### src/rtl/bist_host.sv
// BIST start/end handshake initiator with saturating run/fail counters.
// Optional watchdog on WAIT_END enabled by defining BIST_HOST_TIMEOUT_EN.
module bist_host #(
  parameter int START_HOLD     = 2,
  parameter int TIMEOUT_CYCLES = 4096,
  parameter int CNT_W          = 8
) (
  input  logic             clk,
  input  logic             reset,
  input  logic             req,
  input  logic             bist_end,
  input  logic             pass_nfail,
  output logic             bist_start,
  output logic             busy,
  output logic             done,
  output logic             result,
  output logic             timeout,
  output logic [CNT_W-1:0] run_count,
  output logic [CNT_W-1:0] fail_count
);

  localparam int HW = (START_HOLD > 1) ? $clog2(START_HOLD) : 1;

  typedef enum logic [1:0] {
    IDLE,
    ASSERT,
    WAIT_END,
    DONE
  } state_e;

  state_e           state_q, state_d;
  logic [HW-1:0]    hold_q, hold_d;
  logic             start_q, start_d;
  logic             busy_q, busy_d;
  logic             done_q, done_d;
  logic             result_q, result_d;
  logic             tmo_q, tmo_d;
  logic             bend_q, bend_d;
  logic [CNT_W-1:0] run_q, run_d;
  logic [CNT_W-1:0] fail_q, fail_d;
  logic             rise;
  logic             expire;

`ifdef BIST_HOST_TIMEOUT_EN
  localparam int WW = (TIMEOUT_CYCLES > 1) ? $clog2(TIMEOUT_CYCLES) : 1;

  logic [WW-1:0] wdog_q, wdog_d;

  always_comb begin
    wdog_d = '0;
    if (state_q == WAIT_END) begin
      wdog_d = wdog_q + 1'b1;
    end
  end

  assign expire = (state_q == WAIT_END) &&
                  (wdog_q == WW'(TIMEOUT_CYCLES - 1));

  always_ff @(posedge clk) begin
    if (reset) begin
      wdog_q <= '0;
    end else begin
      wdog_q <= wdog_d;
    end
  end
`else
  assign expire = 1'b0;
`endif

  function automatic logic [CNT_W-1:0] sat_inc(
    input logic [CNT_W-1:0] v
  );
    return (&v) ? v : v + 1'b1;
  endfunction

  assign rise = bist_end & ~bend_q;

  always_comb begin
    state_d  = state_q;
    hold_d   = hold_q;
    start_d  = start_q;
    done_d   = 1'b0;
    result_d = result_q;
    tmo_d    = tmo_q;
    run_d    = run_q;
    fail_d   = fail_q;
    bend_d   = bist_end;
    unique case (state_q)
      IDLE: begin
        hold_d = HW'(START_HOLD - 1);
        if (req) begin
          state_d = ASSERT;
          start_d = 1'b1;
          tmo_d   = 1'b0;
        end
      end
      ASSERT: begin
        if (hold_q == '0) begin
          state_d = WAIT_END;
          start_d = 1'b0;
        end else begin
          hold_d = hold_q - 1'b1;
        end
      end
      WAIT_END: begin
        start_d = 1'b0;
        // A completion edge outranks a coincident watchdog expiry.
        if (rise) begin
          state_d  = DONE;
          done_d   = 1'b1;
          result_d = pass_nfail;
          run_d    = sat_inc(run_q);
          if (!pass_nfail) begin
            fail_d = sat_inc(fail_q);
          end
        end else if (expire) begin
          state_d  = DONE;
          done_d   = 1'b1;
          result_d = 1'b0;
          tmo_d    = 1'b1;
          run_d    = sat_inc(run_q);
          fail_d   = sat_inc(fail_q);
        end
      end
      DONE: begin
        state_d = IDLE;
      end
      default: begin
        state_d = IDLE;
      end
    endcase
    busy_d = (state_d != IDLE);
  end

  always_ff @(posedge clk) begin
    if (reset) begin
      state_q  <= IDLE;
      hold_q   <= '0;
      start_q  <= 1'b0;
      busy_q   <= 1'b0;
      done_q   <= 1'b0;
      result_q <= 1'b0;
      tmo_q    <= 1'b0;
      bend_q   <= 1'b0;
      run_q    <= '0;
      fail_q   <= '0;
    end else begin
      state_q  <= state_d;
      hold_q   <= hold_d;
      start_q  <= start_d;
      busy_q   <= busy_d;
      done_q   <= done_d;
      result_q <= result_d;
      tmo_q    <= tmo_d;
      bend_q   <= bend_d;
      run_q    <= run_d;
      fail_q   <= fail_d;
    end
  end

  assign bist_start = start_q;
  assign busy       = busy_q;
  assign done       = done_q;
  assign result     = result_q;
  assign timeout    = tmo_q;
  assign run_count  = run_q;
  assign fail_count = fail_q;

endmodule

### config.mk
export PLATFORM = asap7
export DESIGN_NAME = bist_host
export DESIGN_NICKNAME = d
export VERILOG_FILES = /design/src/rtl/bist_host.sv
export SDC_FILE = /design/constraint.sdc
export NUM_CORES = 1
export LEC_CHECK = 0
export ABC_AREA = 1
export ABC_CLOCK_PERIOD_IN_PS = 340
export BUFFER_PORTS_ARGS = -buffer_cell BUFx2_ASAP7_75t_R
export CAP_MARGIN = 10
export CORE_ASPECT_RATIO = 1.1
export CORE_MARGIN = 2
export CORE_UTILIZATION = 48
export CORNER = BC
export CTS_CLUSTER_SIZE = 10
export DETAILED_ROUTE_END_ITERATION = 6
export PLACE_DENSITY = 0.71
export SYNTH_ARGS = -nofsm -noshare
export SYNTH_HDL_FRONTEND = slang
export SYNTH_SLANG_ARGS = --single-unit
### constraint.sdc
# times in ps, capacitances in fF
create_clock -name clk -period 340 [get_ports clk]
set_clock_uncertainty 15 [all_clocks]
set_input_delay 51 -clock clk [delete_from_list [all_inputs] [get_ports clk]]
set_output_delay 51 -clock clk [all_outputs]
set_load 1 [all_outputs]
* Word level (Yosys, flattened, before mapping)
Index checks and enable logic that the tools add are counted.
Storage, ports and cells: register bits after elaboration 24, latch bits 0, memory bits (writable) 0, bits in read-only memories 0, input bits 5, output and inout bits 21, memories kept 0
Cells by class: add/subtract/negate cells 3, multipliers 0, div/mod/pow operators 0, magnitude comparators 0, equality and inequality tests 5, shifts and indexed selects 0, muxes and demuxes 16, bitwise gates (word level) 6, reductions and logical operators 11
Operators with widths (count):
- $mux W8 | 5
- $add A8 B1 Y8 const B | 2
- $reduce_and A8 Y1 | 2
- $pmux W2 S4 | 1
- $mux W2 | 3
- $reduce_and A3 Y1 | 2
- $mux W1 | 5
- $not A1 Y1 | 5
- $eq A2 B2 Y1 const B | 2
- $ne A2 B2 Y1 const B | 2
- $reduce_and A4 Y1 | 1
- $reduce_bool A2 Y1 | 2
- $pmux W1 S3 | 1
- $reduce_bool A3 Y1 | 1
- $eq A2 B1 Y1 const B | 1
- $logic_not A2 Y1 | 1
- $pmux W1 S2 | 1
- $reduce_and A2 Y1 | 1
- $reduce_or A2 Y1 | 1
- $and A1 B1 Y1 | 1
- $sub A1 B1 Y1 const B | 1

* Depth between registers and ports, before layout
Gate-level depths: netlist of the first run.
word-level depth 5, mapped depth 7

* Worst setup path before layout of the first run
Ideal clock, no wire load.
kind register to register, start point register state_q[1], end point register fail_q[0] (netlist: fail_count[0]), library setup time 15.4 ps, data arrival time 169.1 ps, required time 309.6 ps, slack 140.6 ps, stages on the path, launching flop included 8, buffers on the path 0, period minus slack after synthesis 199.4 ps, cells stage by stage DFFHQNx1 -> INVx3 -> NAND2x2 -> NOR2x2 -> NAND2x2 -> AOI21x1 -> AND2x4 -> NOR2x2
Between the ends: word-level cells in the longest chain between the ends 2
RTL lines:
- start, declared | RTL line 31 | state_e state_q, state_d;
- start signal, assigned | RTL line 148 | state_q <= state_d;
- $eq A2 B2 Y1 | RTL line 88 | unique case (state_q)
- $reduce_and A4 Y1 (no source line)
- end signal, assigned | RTL line 157 | fail_q <= fail_d;
- end, declared | RTL line 40 | logic [CNT_W-1:0] fail_q, fail_d;
No other way between the ends. A chain may end at the register's enable or synchronous reset.

* Worst setup path after layout of the first run
Same ends and word-level chain as after synthesis.

==> impl_metrics.csv, run 1 <==
group,metric,value,unit
outcome,status,"finished clean",
global_route,gr-total-overflow,0,
drt,ant_nets,0,
power_and_ir_drop,ir_worst_vdd,0.00141,V
job,cap_violations,0,
finish,instances_no_fill,226,
clocking,cts_buffers,3,
clocking,worst_skew_pair.late_latency,35,ps
setup_path,r2r_cells,7,
sta,setup_viol,0,
clocking,ctsResizeCount,0,
clocking,cts.reportedPaths.clkPinSlew,28,ps
place,dp_hpwl,283,um
global_route,grt_pass1_wl,551,um
setup_path,worst_path_dominant_cell_family,"simple AND/OR/NAND/NOR gates",
synth,ys_seq_elements,24,
setup_path,critPathMaxStageDelay,57,ps
finish,layout.nets,185,
drt,drcViolationCount,0,
setup_path,crit_buf_inv,1,
sta,max_freq,4720,MHz
setup_path,worstPathRequired,352,ps
synth,syn_area_per_cell,0.127,um^2
setup_path,path_class,"reg2reg",
sta,min_period,212,ps
floorplanning,rows,24,
finish,n_fill_cell,239,
setup_path,worstSetupStartpointType,"register",
drt,drt_iter0_drc,13,
drt,wirelength,332,um
setup_path,rrSetupSlack,128,ps
worst_hold_path,hp-class,"in2reg",
global_route,grt_start_max_net_pins,15,
sta,max-slew-margin-rel,75.2,%
power_and_ir_drop,p_per_area,7860,nW/um^2
clocking,cts_post_setup_buffers_inserted,0,
clocking,holdBufCountCts,0,
sta,setup_ws,128,ps
setup_path,reg2reg_to,"fail_count[0]$_SDFFE_PP0P_",
floorplanning,die_y,10.7,um
synth,synth.largest_area_cell,"DFFHQNx1",
floorplanning,start_util,50.3,%
setup_path,arrival,224,ps
clocking,root_buffer,"BUFx2",
sta,finalHoldViolCount,0,
sta,grt_setup_unrepaired,"no",
drt,wl_per_cell,1.47,um
setup_path,reg2reg_from,"state_q[1]$_SDFF_PP0_",
clocking,htree_num_levels,1,
place,routabilityCongestion,0.491,
sta,fin_tns_setup,0,ps
finish,drive_above_1_share,32.6,%
drt,dr.pass1.iters,2,
place,port-buffer-count,24,
finish,syn_to_final_growth,15.6,%
synth,netlist_area,19.7,um^2
global_route,grtUsageTotal,3.95,%
sta,tightest_slew,79.5,ps
worst_hold_path,min_delay_path_depth,2,
floorplanning,io_pins,26,
synth,synth-seq-area-share,35.5,%
setup_path,crit_path_end_kind,"register",
clocking,cts_buffer_depth,2,
clocking,cts_tree,"built",
synth,synth_cell_type_count,23,
worst_hold_path,hp-start,"bist_end",
worst_hold_path,holdPathEnd,"bend_q$_SDFF_PP0_",
finish,diodes,0,
sta,period_share,62.3,%
setup_path,slowest_stage,"DFFHQNx1",
synth,synth_nets,160,
synth,synth_top_area_share,35.5,%
synth,netlist_top_cells_area,"DFFHQNx1, NAND2x1, OAI21x1, AOI21x1, NOR2x1",
setup_path,crit_chain,"INVx3 -> NAND2x2 -> NOR2x2 -> NAND2x2 -> AOI21x1 -> AND2x4 -> NOR2x2",
floorplanning,die_x,10.1,um
place,dpl.cell_count,223,
floorplanning,dieArea,108,um^2
synth,ys_warn_count,1,
place,dp_slack,123,ps
clocking,clock_sinks,24,
drt,vias,1229,
drt,viasPerCell,5.44,
sta,slew_viol_final,0,
setup_path,crit_start,"state_q[1]$_SDFF_PP0_",
power_and_ir_drop,p_leak,13.2,nW
global_route,grt_pass1_vias,1251,
floorplanning,fp.coreArea,39.2,um^2
setup_path,crit_fanout,8,
synth,syn_inst,155,
==> final cells by class <==
type | instances | area, um^2 | share of cell area [%]
Timing Repair Buffer | 24 | 1.75 | 7.68
Sequential cell | 24 | 7.00 | 30.7
Clock buffer | 3 | 0.219 | 0.960
Tie cell | 1 | 0.0437 | 0.192
Multi-Input combinational cell | 97 | 11.0 | 48.4
Inverter | 29 | 1.34 | 5.89
Tap cell | 48 | 1.40 | 6.14
==> stage by stage <==
stage / instance area, um^2 / hold slack (ps) / total power (W) / util (%)
global route: 22.8 / 9.51 / 0.000186 / 58.1
finish: 22.8 / 12.1 / 0.000179 / 58.1
floorplan: 19.7 / 23.9 / 0.000137 / -
CTS: 22.8 / 11.3 / 0.000181 / 58.1
detailed placement: 22.6 / 27.7 / 0.000141 / 57.6
global placement: 22.6 / 25.4 / 0.000141 / 57.6
==> where the power goes <==
| group | total [W] | leakage, nW | internal [W] | switching, W |
|---|---|---|---|---|
| logic | 0.0000228 | 9.11 | 0.00000930 | 0.0000135 |
| registers | 0.000113 | 3.93 | 0.000111 | 0.00000287 |
| clock network | 0.0000428 | 0.130 | 0.0000122 | 0.0000307 |
==> cells by family after synthesis <==
group | count (synthesis) | synth area share, %
other | 1 | 0.222
flip-flops | 24 | 35.5
AND/OR/NAND/NOR | 54 | 28.3
XOR/XNOR | 8 | 6.51
AO/OA/AOI/OAI | 35 | 21.2
buffers and inverters | 33 | 8.28
==> per-layer routing <==
metal  global-route usage, %  up-vias  wire length (um)
M1                         -      525                 -
M2                      7.59      644               126
M3                      8.38       42               168
M4                      1.87       18                21
M5                      1.29        0                15
M6                         0        0                 0
M7                         0        -                 0
==> how the worst max path moves through the flow <==
stage / cells past startpoint / endpoint
5_1_grt: 7 / fail_count[0]$_SDFFE_PP0P_
2_1_floorplan: 7 / fail_count[0]$_SDFFE_PP0P_
3_3_place_gp: 7 / fail_count[0]$_SDFFE_PP0P_
6_report: 7 / fail_count[0]$_SDFFE_PP0P_
4_1_cts: 7 / fail_count[0]$_SDFFE_PP0P_
3_5_place_dp: 7 / fail_count[0]$_SDFFE_PP0P_
==> state kept, by name (all words and copies together) (netlist names) <==
signal and cells:
bend_q 1, state_q 2, fail_count 8, result 1
done 1, busy 1, run_count 8, bist_start 1
hold_q 1
==> Yosys cell counts <==
| master | count |
|---|---|
| INVx1 | 25 |
| DFFHQNx1 | 24 |
| NAND2x1 | 19 |
| NOR2x1 | 15 |
| OAI21x1 | 14 |
| AOI21x1 | 12 |
| XOR2x2 | 8 |
| AND2x2 | 5 |
| NAND3x1 | 5 |
| BUFx2 | 4 |
| OA211x2 | 4 |
| INVx2 | 3 |
| NAND2x2 | 3 |
| NOR2x2 | 3 |
| AND3x1 | 2 |
| OA21x2 | 2 |
| AND2x4 | 1 |
| AO21x1 | 1 |
| AOI211x1 | 1 |
| INVx3 | 1 |
| NOR3x1 | 1 |
| OA31x2 | 1 |
| TIELOx1 | 1 |
==> placed cells by master, fill, tap and decap left out, types with 3 or more instances in the layout <==
| cell type | count |
|---|---|
| NOR2x1 | 15 |
| NAND3x1 | 5 |
| INVx1 | 25 |
| OA211x2 | 4 |
| NAND2x1 | 19 |
| INVx2 | 3 |
| BUFx2 | 27 |
| NAND2x2 | 3 |
| AOI21x1 | 12 |
| OAI21x1 | 14 |
| XOR2x2 | 8 |
| AND2x2 | 5 |
| NOR2x2 | 3 |
| DFFHQNx1 | 24 |
Note: power is estimated with default switching activity, not from simulation.
==> run 2, diff against run 1 <==
--- a/config.mk
+++ b/config.mk
@@ -6,7 +6,7 @@
 export NUM_CORES = 1
 export LEC_CHECK = 0
 export ABC_AREA = 1
-export ABC_CLOCK_PERIOD_IN_PS = 340
+export ABC_CLOCK_PERIOD_IN_PS = 190
 export BUFFER_PORTS_ARGS = -buffer_cell BUFx2_ASAP7_75t_R
 export CAP_MARGIN = 10
 export CORE_ASPECT_RATIO = 1.1
@@ -15,7 +15,7 @@
 export CORNER = BC
 export CTS_CLUSTER_SIZE = 10
 export DETAILED_ROUTE_END_ITERATION = 6
-export PLACE_DENSITY = 0.71
+export PLACE_DENSITY = 0.74
 export SYNTH_ARGS = -nofsm -noshare
 export SYNTH_HDL_FRONTEND = slang
 export SYNTH_SLANG_ARGS = --single-unit
==> constraint.sdc (replaced) <==
# times in ps, capacitances in fF
create_clock -name clk -period 190 [get_ports clk]
set_clock_uncertainty 15 [all_clocks]
set_input_delay 28.5 -clock clk [delete_from_list [all_inputs] [get_ports clk]]
set_output_delay 28.5 -clock clk [all_outputs]
set_load 1 [all_outputs]
==> impl_metrics.csv, run 2 (synthesis gave the netlist of run 1 again) <==
group,metric,value,unit
clocking,cts_buffer_depth,2,
setup_path,arrival,195,ps
setup_path,rrSetupSlack,8,ps
sta,slew_viol_final,0,
sta,min_period,182,ps
clocking,clock_sinks,24,
power_and_ir_drop,p_leak,14.2,nW
power_and_ir_drop,combPwrFrac,13.4,%
sta,max_freq,5490,MHz
drt,drt_iter0_drc,19,
sta,hold_ws,4.86,ps
setup_path,crit_start,"state_q[0]$_SDFF_PP0_",
clocking,cts_tree,"built",
place,dp_hpwl,278,um
worst_hold_path,hp-class,"in2reg",
floorplanning,rows,24,
global_route,grt_start_max_net_pins,14,
power_and_ir_drop,p_seq_share,59.0,%
drt,wirelength,335,um
finish,final_common_cell,"BUFx2",
drt,drcViolationCount,0,
finish,layout.nets,194,
floorplanning,die_y,10.7,um
clocking,holdBufCountCts,2,
setup_path,reg2reg_from,"state_q[0]$_SDFF_PP0_",
sta,setup_viol,0,
sta,finalHoldViolCount,0,
finish,diodes,0,
floorplanning,die_x,10.1,um
global_route,gr-total-overflow,0,
setup_path,reg2reg_to,"fail_count[0]$_SDFFE_PP0P_",
clocking,htree_num_levels,1,
drt,viasPerCell,5.53,
clocking,root_buffer,"BUFx2",
clocking,worst_skew_pair.late_latency,37,ps
drt,ant_nets,0,
setup_path,worstPathRequired,203,ps
power_and_ir_drop,p_clk_share,27.6,%
power_and_ir_drop,intPower,0.000252,W
setup_path,crit_path_end_kind,"register",
power_and_ir_drop,switching_share,26.5,%
place,routabilityCongestion,0.495,
clocking,ctsResizeCount,0,
global_route,grtUsageTotal,4.09,%
finish,syn_to_final_growth,20.1,%
floorplanning,io_pins,26,
setup_path,r2r_cells,6,
sta,max-slew-margin-rel,76.1,%
drt,wl_per_cell,1.42,um
floorplanning,start_util,50.3,%
power_and_ir_drop,switchingPower,0.0000909,W
clocking,cts_post_setup_buffers_inserted,0,
setup_path,crit_fanout,8,
sta,tightest_slew,76.4,ps
global_route,grt_pass1_vias,1287,
finish,n_fill_cell,219,
finish,layout_common_cells,"BUFx2, INVx1, DFFHQNx1",
outcome,status,"finished clean",
setup_path,worstSetupStartpointType,"register",
place,port-buffer-count,24,
floorplanning,dieArea,108,um^2
sta,fin_tns_setup,0,ps
drt,dr.pass1.iters,2,
power_and_ir_drop,p_per_area,14500,nW/um^2
setup_path,path_class,"reg2reg",
finish,ff_latch_area,7.01,um^2
global_route,grt_pass1_wl,577,um
clocking,cts_buffers,3,
worst_hold_path,min_delay_path_depth,3,
job,cap_violations,0,
floorplanning,fp.coreArea,39.2,um^2
clocking,cts.reportedPaths.clkPinSlew,31,ps
finish,multi_input_area,11.0,um^2
sta,grt_setup_unrepaired,"no",
power_and_ir_drop,ir_worst_vdd,0.00312,V
drt,vias,1304,
setup_path,crit_end,"fail_count[0]$_SDFFE_PP0P_",
sta,period_share,95.8,%
finish,final_util,60.4,%
finish,drive_above_1_share,36.7,%
-- run 2: cell count changes in the layout (fill, tap and decap cells not counted), sizes merged --
| cell | delta |
|---|---|
| BUF | +10 |
-- run 2: power groups by stage --
| stage | Combinational (W) | Clock [W] | Sequential (W) |
|---|---|---|---|
| floorplan | 0.0000342 | 0 | 0.000210 |
| global placement | 0.0000448 | 0 | 0.000210 |
| detailed placement | 0.0000454 | 0 | 0.000210 |
| CTS | 0.0000464 | 0.0000949 | 0.000202 |
| global route | 0.0000486 | 0.000101 | 0.000203 |
| finish | 0.0000460 | 0.0000947 | 0.000202 |
-- run 2: critical path: stages (launching register included) --
cell	delay, ps
DFFHQNx1	50
NAND2x2	19
NOR2x2	19
NAND2x2	15
AOI21x1	24
AND2x4	24
NOR2x2	7
-- run 2: stage by stage --
step	worst slack [ps]	std cells	cell area [um^2]	power, W
after global placement	10.8	230	23.2	0.000254
after detailed placement	8.53	230	23.2	0.000255
after CTS	7.49	236	23.7	0.000343
final	7.96	236	23.7	0.000343
after global routing	0.108	236	23.7	0.000352
after floorplan	-6.13	155	19.7	0.000245
-- run 2: area by class of cell --
class                           instances  area share, %
Tap cell                               48           5.91
Inverter                               29           5.67
Multi-Input combinational cell         97           46.6
Sequential cell                        24           29.6
Timing Repair Buffer                   33           10.6
Clock buffer                            4           1.42
Tie cell                                1          0.185
-- run 2: worst min-delay path by stage --
stage / to / startpoint / slack [ps]
CTS: busy$_SDFF_PP0_ / reset / 5
detailed placement: run_count[2]$_SDFFE_PP0P_ / run_count[2]$_SDFFE_PP0P_ / 26
floorplan: bend_q$_SDFF_PP0_ / bist_end / 16
global placement: run_count[2]$_SDFFE_PP0P_ / run_count[2]$_SDFFE_PP0P_ / 26
finish: busy$_SDFF_PP0_ / reset / 5
global route: busy$_SDFF_PP0_ / reset / 5
-- run 2: metal layers --
metal  vias to the layer above  track usage (%)  wire length (um)
M5                           0             1.48                14
M4                          17             1.83                24
M6                           0                0                 0
M1                         544                -                 -
M3                          53             8.49               167
M2                         690             8.00               128
M7                           -                0                 0
==> run 3, diff against run 2 <==
--- a/config.mk
+++ b/config.mk
@@ -6,7 +6,7 @@
 export NUM_CORES = 1
 export LEC_CHECK = 0
 export ABC_AREA = 1
-export ABC_CLOCK_PERIOD_IN_PS = 190
+export ABC_CLOCK_PERIOD_IN_PS = 210
 export BUFFER_PORTS_ARGS = -buffer_cell BUFx2_ASAP7_75t_R
 export CAP_MARGIN = 10
 export CORE_ASPECT_RATIO = 1.1
@@ -15,7 +15,7 @@
 export CORNER = BC
 export CTS_CLUSTER_SIZE = 10
 export DETAILED_ROUTE_END_ITERATION = 6
-export PLACE_DENSITY = 0.74
+export PLACE_DENSITY = 0.71
 export SYNTH_ARGS = -nofsm -noshare
 export SYNTH_HDL_FRONTEND = slang
 export SYNTH_SLANG_ARGS = --single-unit
==> constraint.sdc (replaced) <==
# times in ps, capacitances in fF
create_clock -name clk -period 210 [get_ports clk]
set_clock_uncertainty 15 [all_clocks]
set_input_delay 31.5 -clock clk [delete_from_list [all_inputs] [get_ports clk]]
set_output_delay 31.5 -clock clk [all_outputs]
set_load 1 [all_outputs]
==> impl_metrics.csv, run 3 (synthesis gave the netlist of run 1 again) <==
group,metric,value,unit
outcome,status,"finished clean",
clocking,htree_num_levels,1,
setup_path,crit_path_end_kind,"register",
worst_hold_path,min_delay_path_depth,3,
setup_path,crit_chain,"NOR2x2 -> NAND2x1 -> NOR2x1 -> AOI21x1 -> NAND2x1 -> AOI21x1",
global_route,gr-total-overflow,0,
setup_path,reg2reg_from,"fail_count[1]$_SDFFE_PP0P_",
sta,fin_tns_setup,0,ps
sta,grt_setup_unrepaired,"no",
setup_path,rrSetupSlack,19,ps
drt,wirelength,330,um
floorplanning,fp.coreArea,39.2,um^2
clocking,cts_buffers,3,
setup_path,crit_end,"fail_count[3]$_SDFFE_PP0P_",
drt,vias,1243,
setup_path,r2r_cells,6,
finish,layout.nets,190,
power_and_ir_drop,p_seq_share,62.2,%
sta,max-slew-margin-rel,76.5,%
setup_path,crit_fanout,8,
global_route,grtUsageTotal,4.09,%
sta,period_share,91.2,%
floorplanning,io_pins,26,
drt,drcViolationCount,0,
place,port-buffer-count,24,
setup_path,worst_path_dominant_cell_family,"simple AND/OR/NAND/NOR gates",
clocking,cts_buffer_depth,2,
global_route,grt_start_max_net_pins,14,
setup_path,worstPathRequired,223,ps
clocking,root_buffer,"BUFx2",
power_and_ir_drop,p_per_area,12700,nW/um^2
drt,wl_m3,162,um
drt,viasPerCell,5.38,
setup_path,critPathMaxStageDelay,52,ps
floorplanning,start_util,50.3,%
drt,ant_nets,0,
finish,final_common_cell,"BUFx2",
clocking,clock_sinks,24,
finish,multi_input_area,11.0,um^2
clocking,cts_post_setup_buffers_inserted,0,
drt,dr.pass1.iters,2,
finish,final_util,59.2,%
clocking,cts.reportedPaths.clkPinSlew,30,ps
power_and_ir_drop,p_leak,13.7,nW
floorplanning,die_x,10.1,um
power_and_ir_drop,p_clk_share,24.5,%
floorplanning,rows,24,
sta,max_freq,5220,MHz
sta,finalHoldViolCount,0,
setup_path,reg2reg_to,"fail_count[3]$_SDFFE_PP0P_",
sta,hold_ws,3.38,ps
setup_path,worstSetupStartpointType,"register",
clocking,cts_tree,"built",
power_and_ir_drop,switchingPower,0.0000795,W
place,dp_hpwl,276,um
setup_path,path_class,"reg2reg",
worst_hold_path,hp-class,"in2reg",
drt,wl_m4,19,um
global_route,grt_pass1_vias,1241,
sta,setup_viol,0,
floorplanning,dieArea,108,um^2
setup_path,arrival,204,ps
sta,tightest_slew,75.3,ps
finish,ff_latch_area,7.00,um^2
setup_path,path_depth,6,
finish,syn_to_final_growth,17.8,%
clocking,worst_skew_pair.late_latency,36,ps
power_and_ir_drop,switching_share,27.0,%
finish,layout_common_cells,"BUFx2, INVx1, DFFHQNx1",
drt,wl_m2,134,um
place,routabilityCongestion,0.495,
sta,slew_viol_final,0,
power_and_ir_drop,intPower,0.000215,W
finish,diodes,0,
drt,wl_per_cell,1.43,um
floorplanning,die_y,10.7,um
power_and_ir_drop,combPwrFrac,13.3,%
finish,drive_above_1_share,34.4,%
job,cap_violations,0,
setup_path,crit_buf_inv,0,
setup_path,crit_start,"fail_count[1]$_SDFFE_PP0P_",
finish,n_fill_cell,228,
global_route,grt_pass1_wl,563,um
power_and_ir_drop,ir_worst_vdd,0.00301,V
setup_path,slowest_stage,"DFFHQNx1",
sta,min_period,191,ps
drt,drt_iter0_drc,6,
clocking,ctsResizeCount,0,
## run 3: changes by cell type in the layout (fill, tap and decap cells not counted), sizes merged
| cell | previous run | this run |
|---|---|---|
| BUF | 37 | 32 |
## run 3: worst min path at each step
stage	start	slack (ps)	to
floorplan	bist_end	19	bend_q$_SDFF_PP0_
global placement	run_count[2]$_SDFFE_PP0P_	25	run_count[2]$_SDFFE_PP0P_
detailed placement	run_count[2]$_SDFFE_PP0P_	26	run_count[2]$_SDFFE_PP0P_
CTS	bist_end	4	bend_q$_SDFF_PP0_
global route	bist_end	3	bend_q$_SDFF_PP0_
finish	bist_end	3	bend_q$_SDFF_PP0_
## run 3: through the flow
stage	area [um^2]	worst slack, ps	std cells	total power (W)
4_1_cts	23.2	17.4	231	0.000296
3_5_place_dp	22.9	15.8	227	0.000230
3_3_place_gp	22.9	20.7	227	0.000229
2_1_floorplan	19.7	10.6	155	0.000221
5_1_grt	23.2	8.53	231	0.000303
6_report	23.2	18.5	231	0.000295
## run 3: cell type report
class / count / area share (%)
Tap cell: 48 / 6.03
Inverter: 29 / 5.78
Sequential cell: 24 / 30.2
Clock buffer: 3 / 0.942
Timing Repair Buffer: 29 / 9.36
Multi-Input combinational cell: 97 / 47.6
Tie cell: 1 / 0.188
## run 3: metal layers
metal  global-route usage, %  vias to the layer above  part of all wire, %
M7                         0                        -                    0
M6                         0                        0                    0
M5                      1.37                        0                  4.2
M4                      1.75                       18                  5.8
M3                      8.09                       35                   49
M2                      8.64                      655                   41
M1                         -                      535                    -
## run 3: what timing repair did
action,in CTS,in global routing
endpoints found under the hold margin,1,0
endpoints found under the setup margin,0,0
hold buffers,1,0
## run 3: tightest hold or removal path: cells and delay by family
family | cells | cell delay [ps]
simple gates | 1 | 13
buf+inv | 2 | 24
## run 3: power groups by stage
stage	Clock, W	Sequential (W)	Combinational (W)
after CTS	0.0000726	0.000184	0.0000397
after floorplan	0	0.000190	0.0000309
after global routing	0.0000772	0.000184	0.0000417
after global placement	0	0.000190	0.0000388
final	0.0000722	0.000183	0.0000393
after detailed placement	0	0.000190	0.0000392
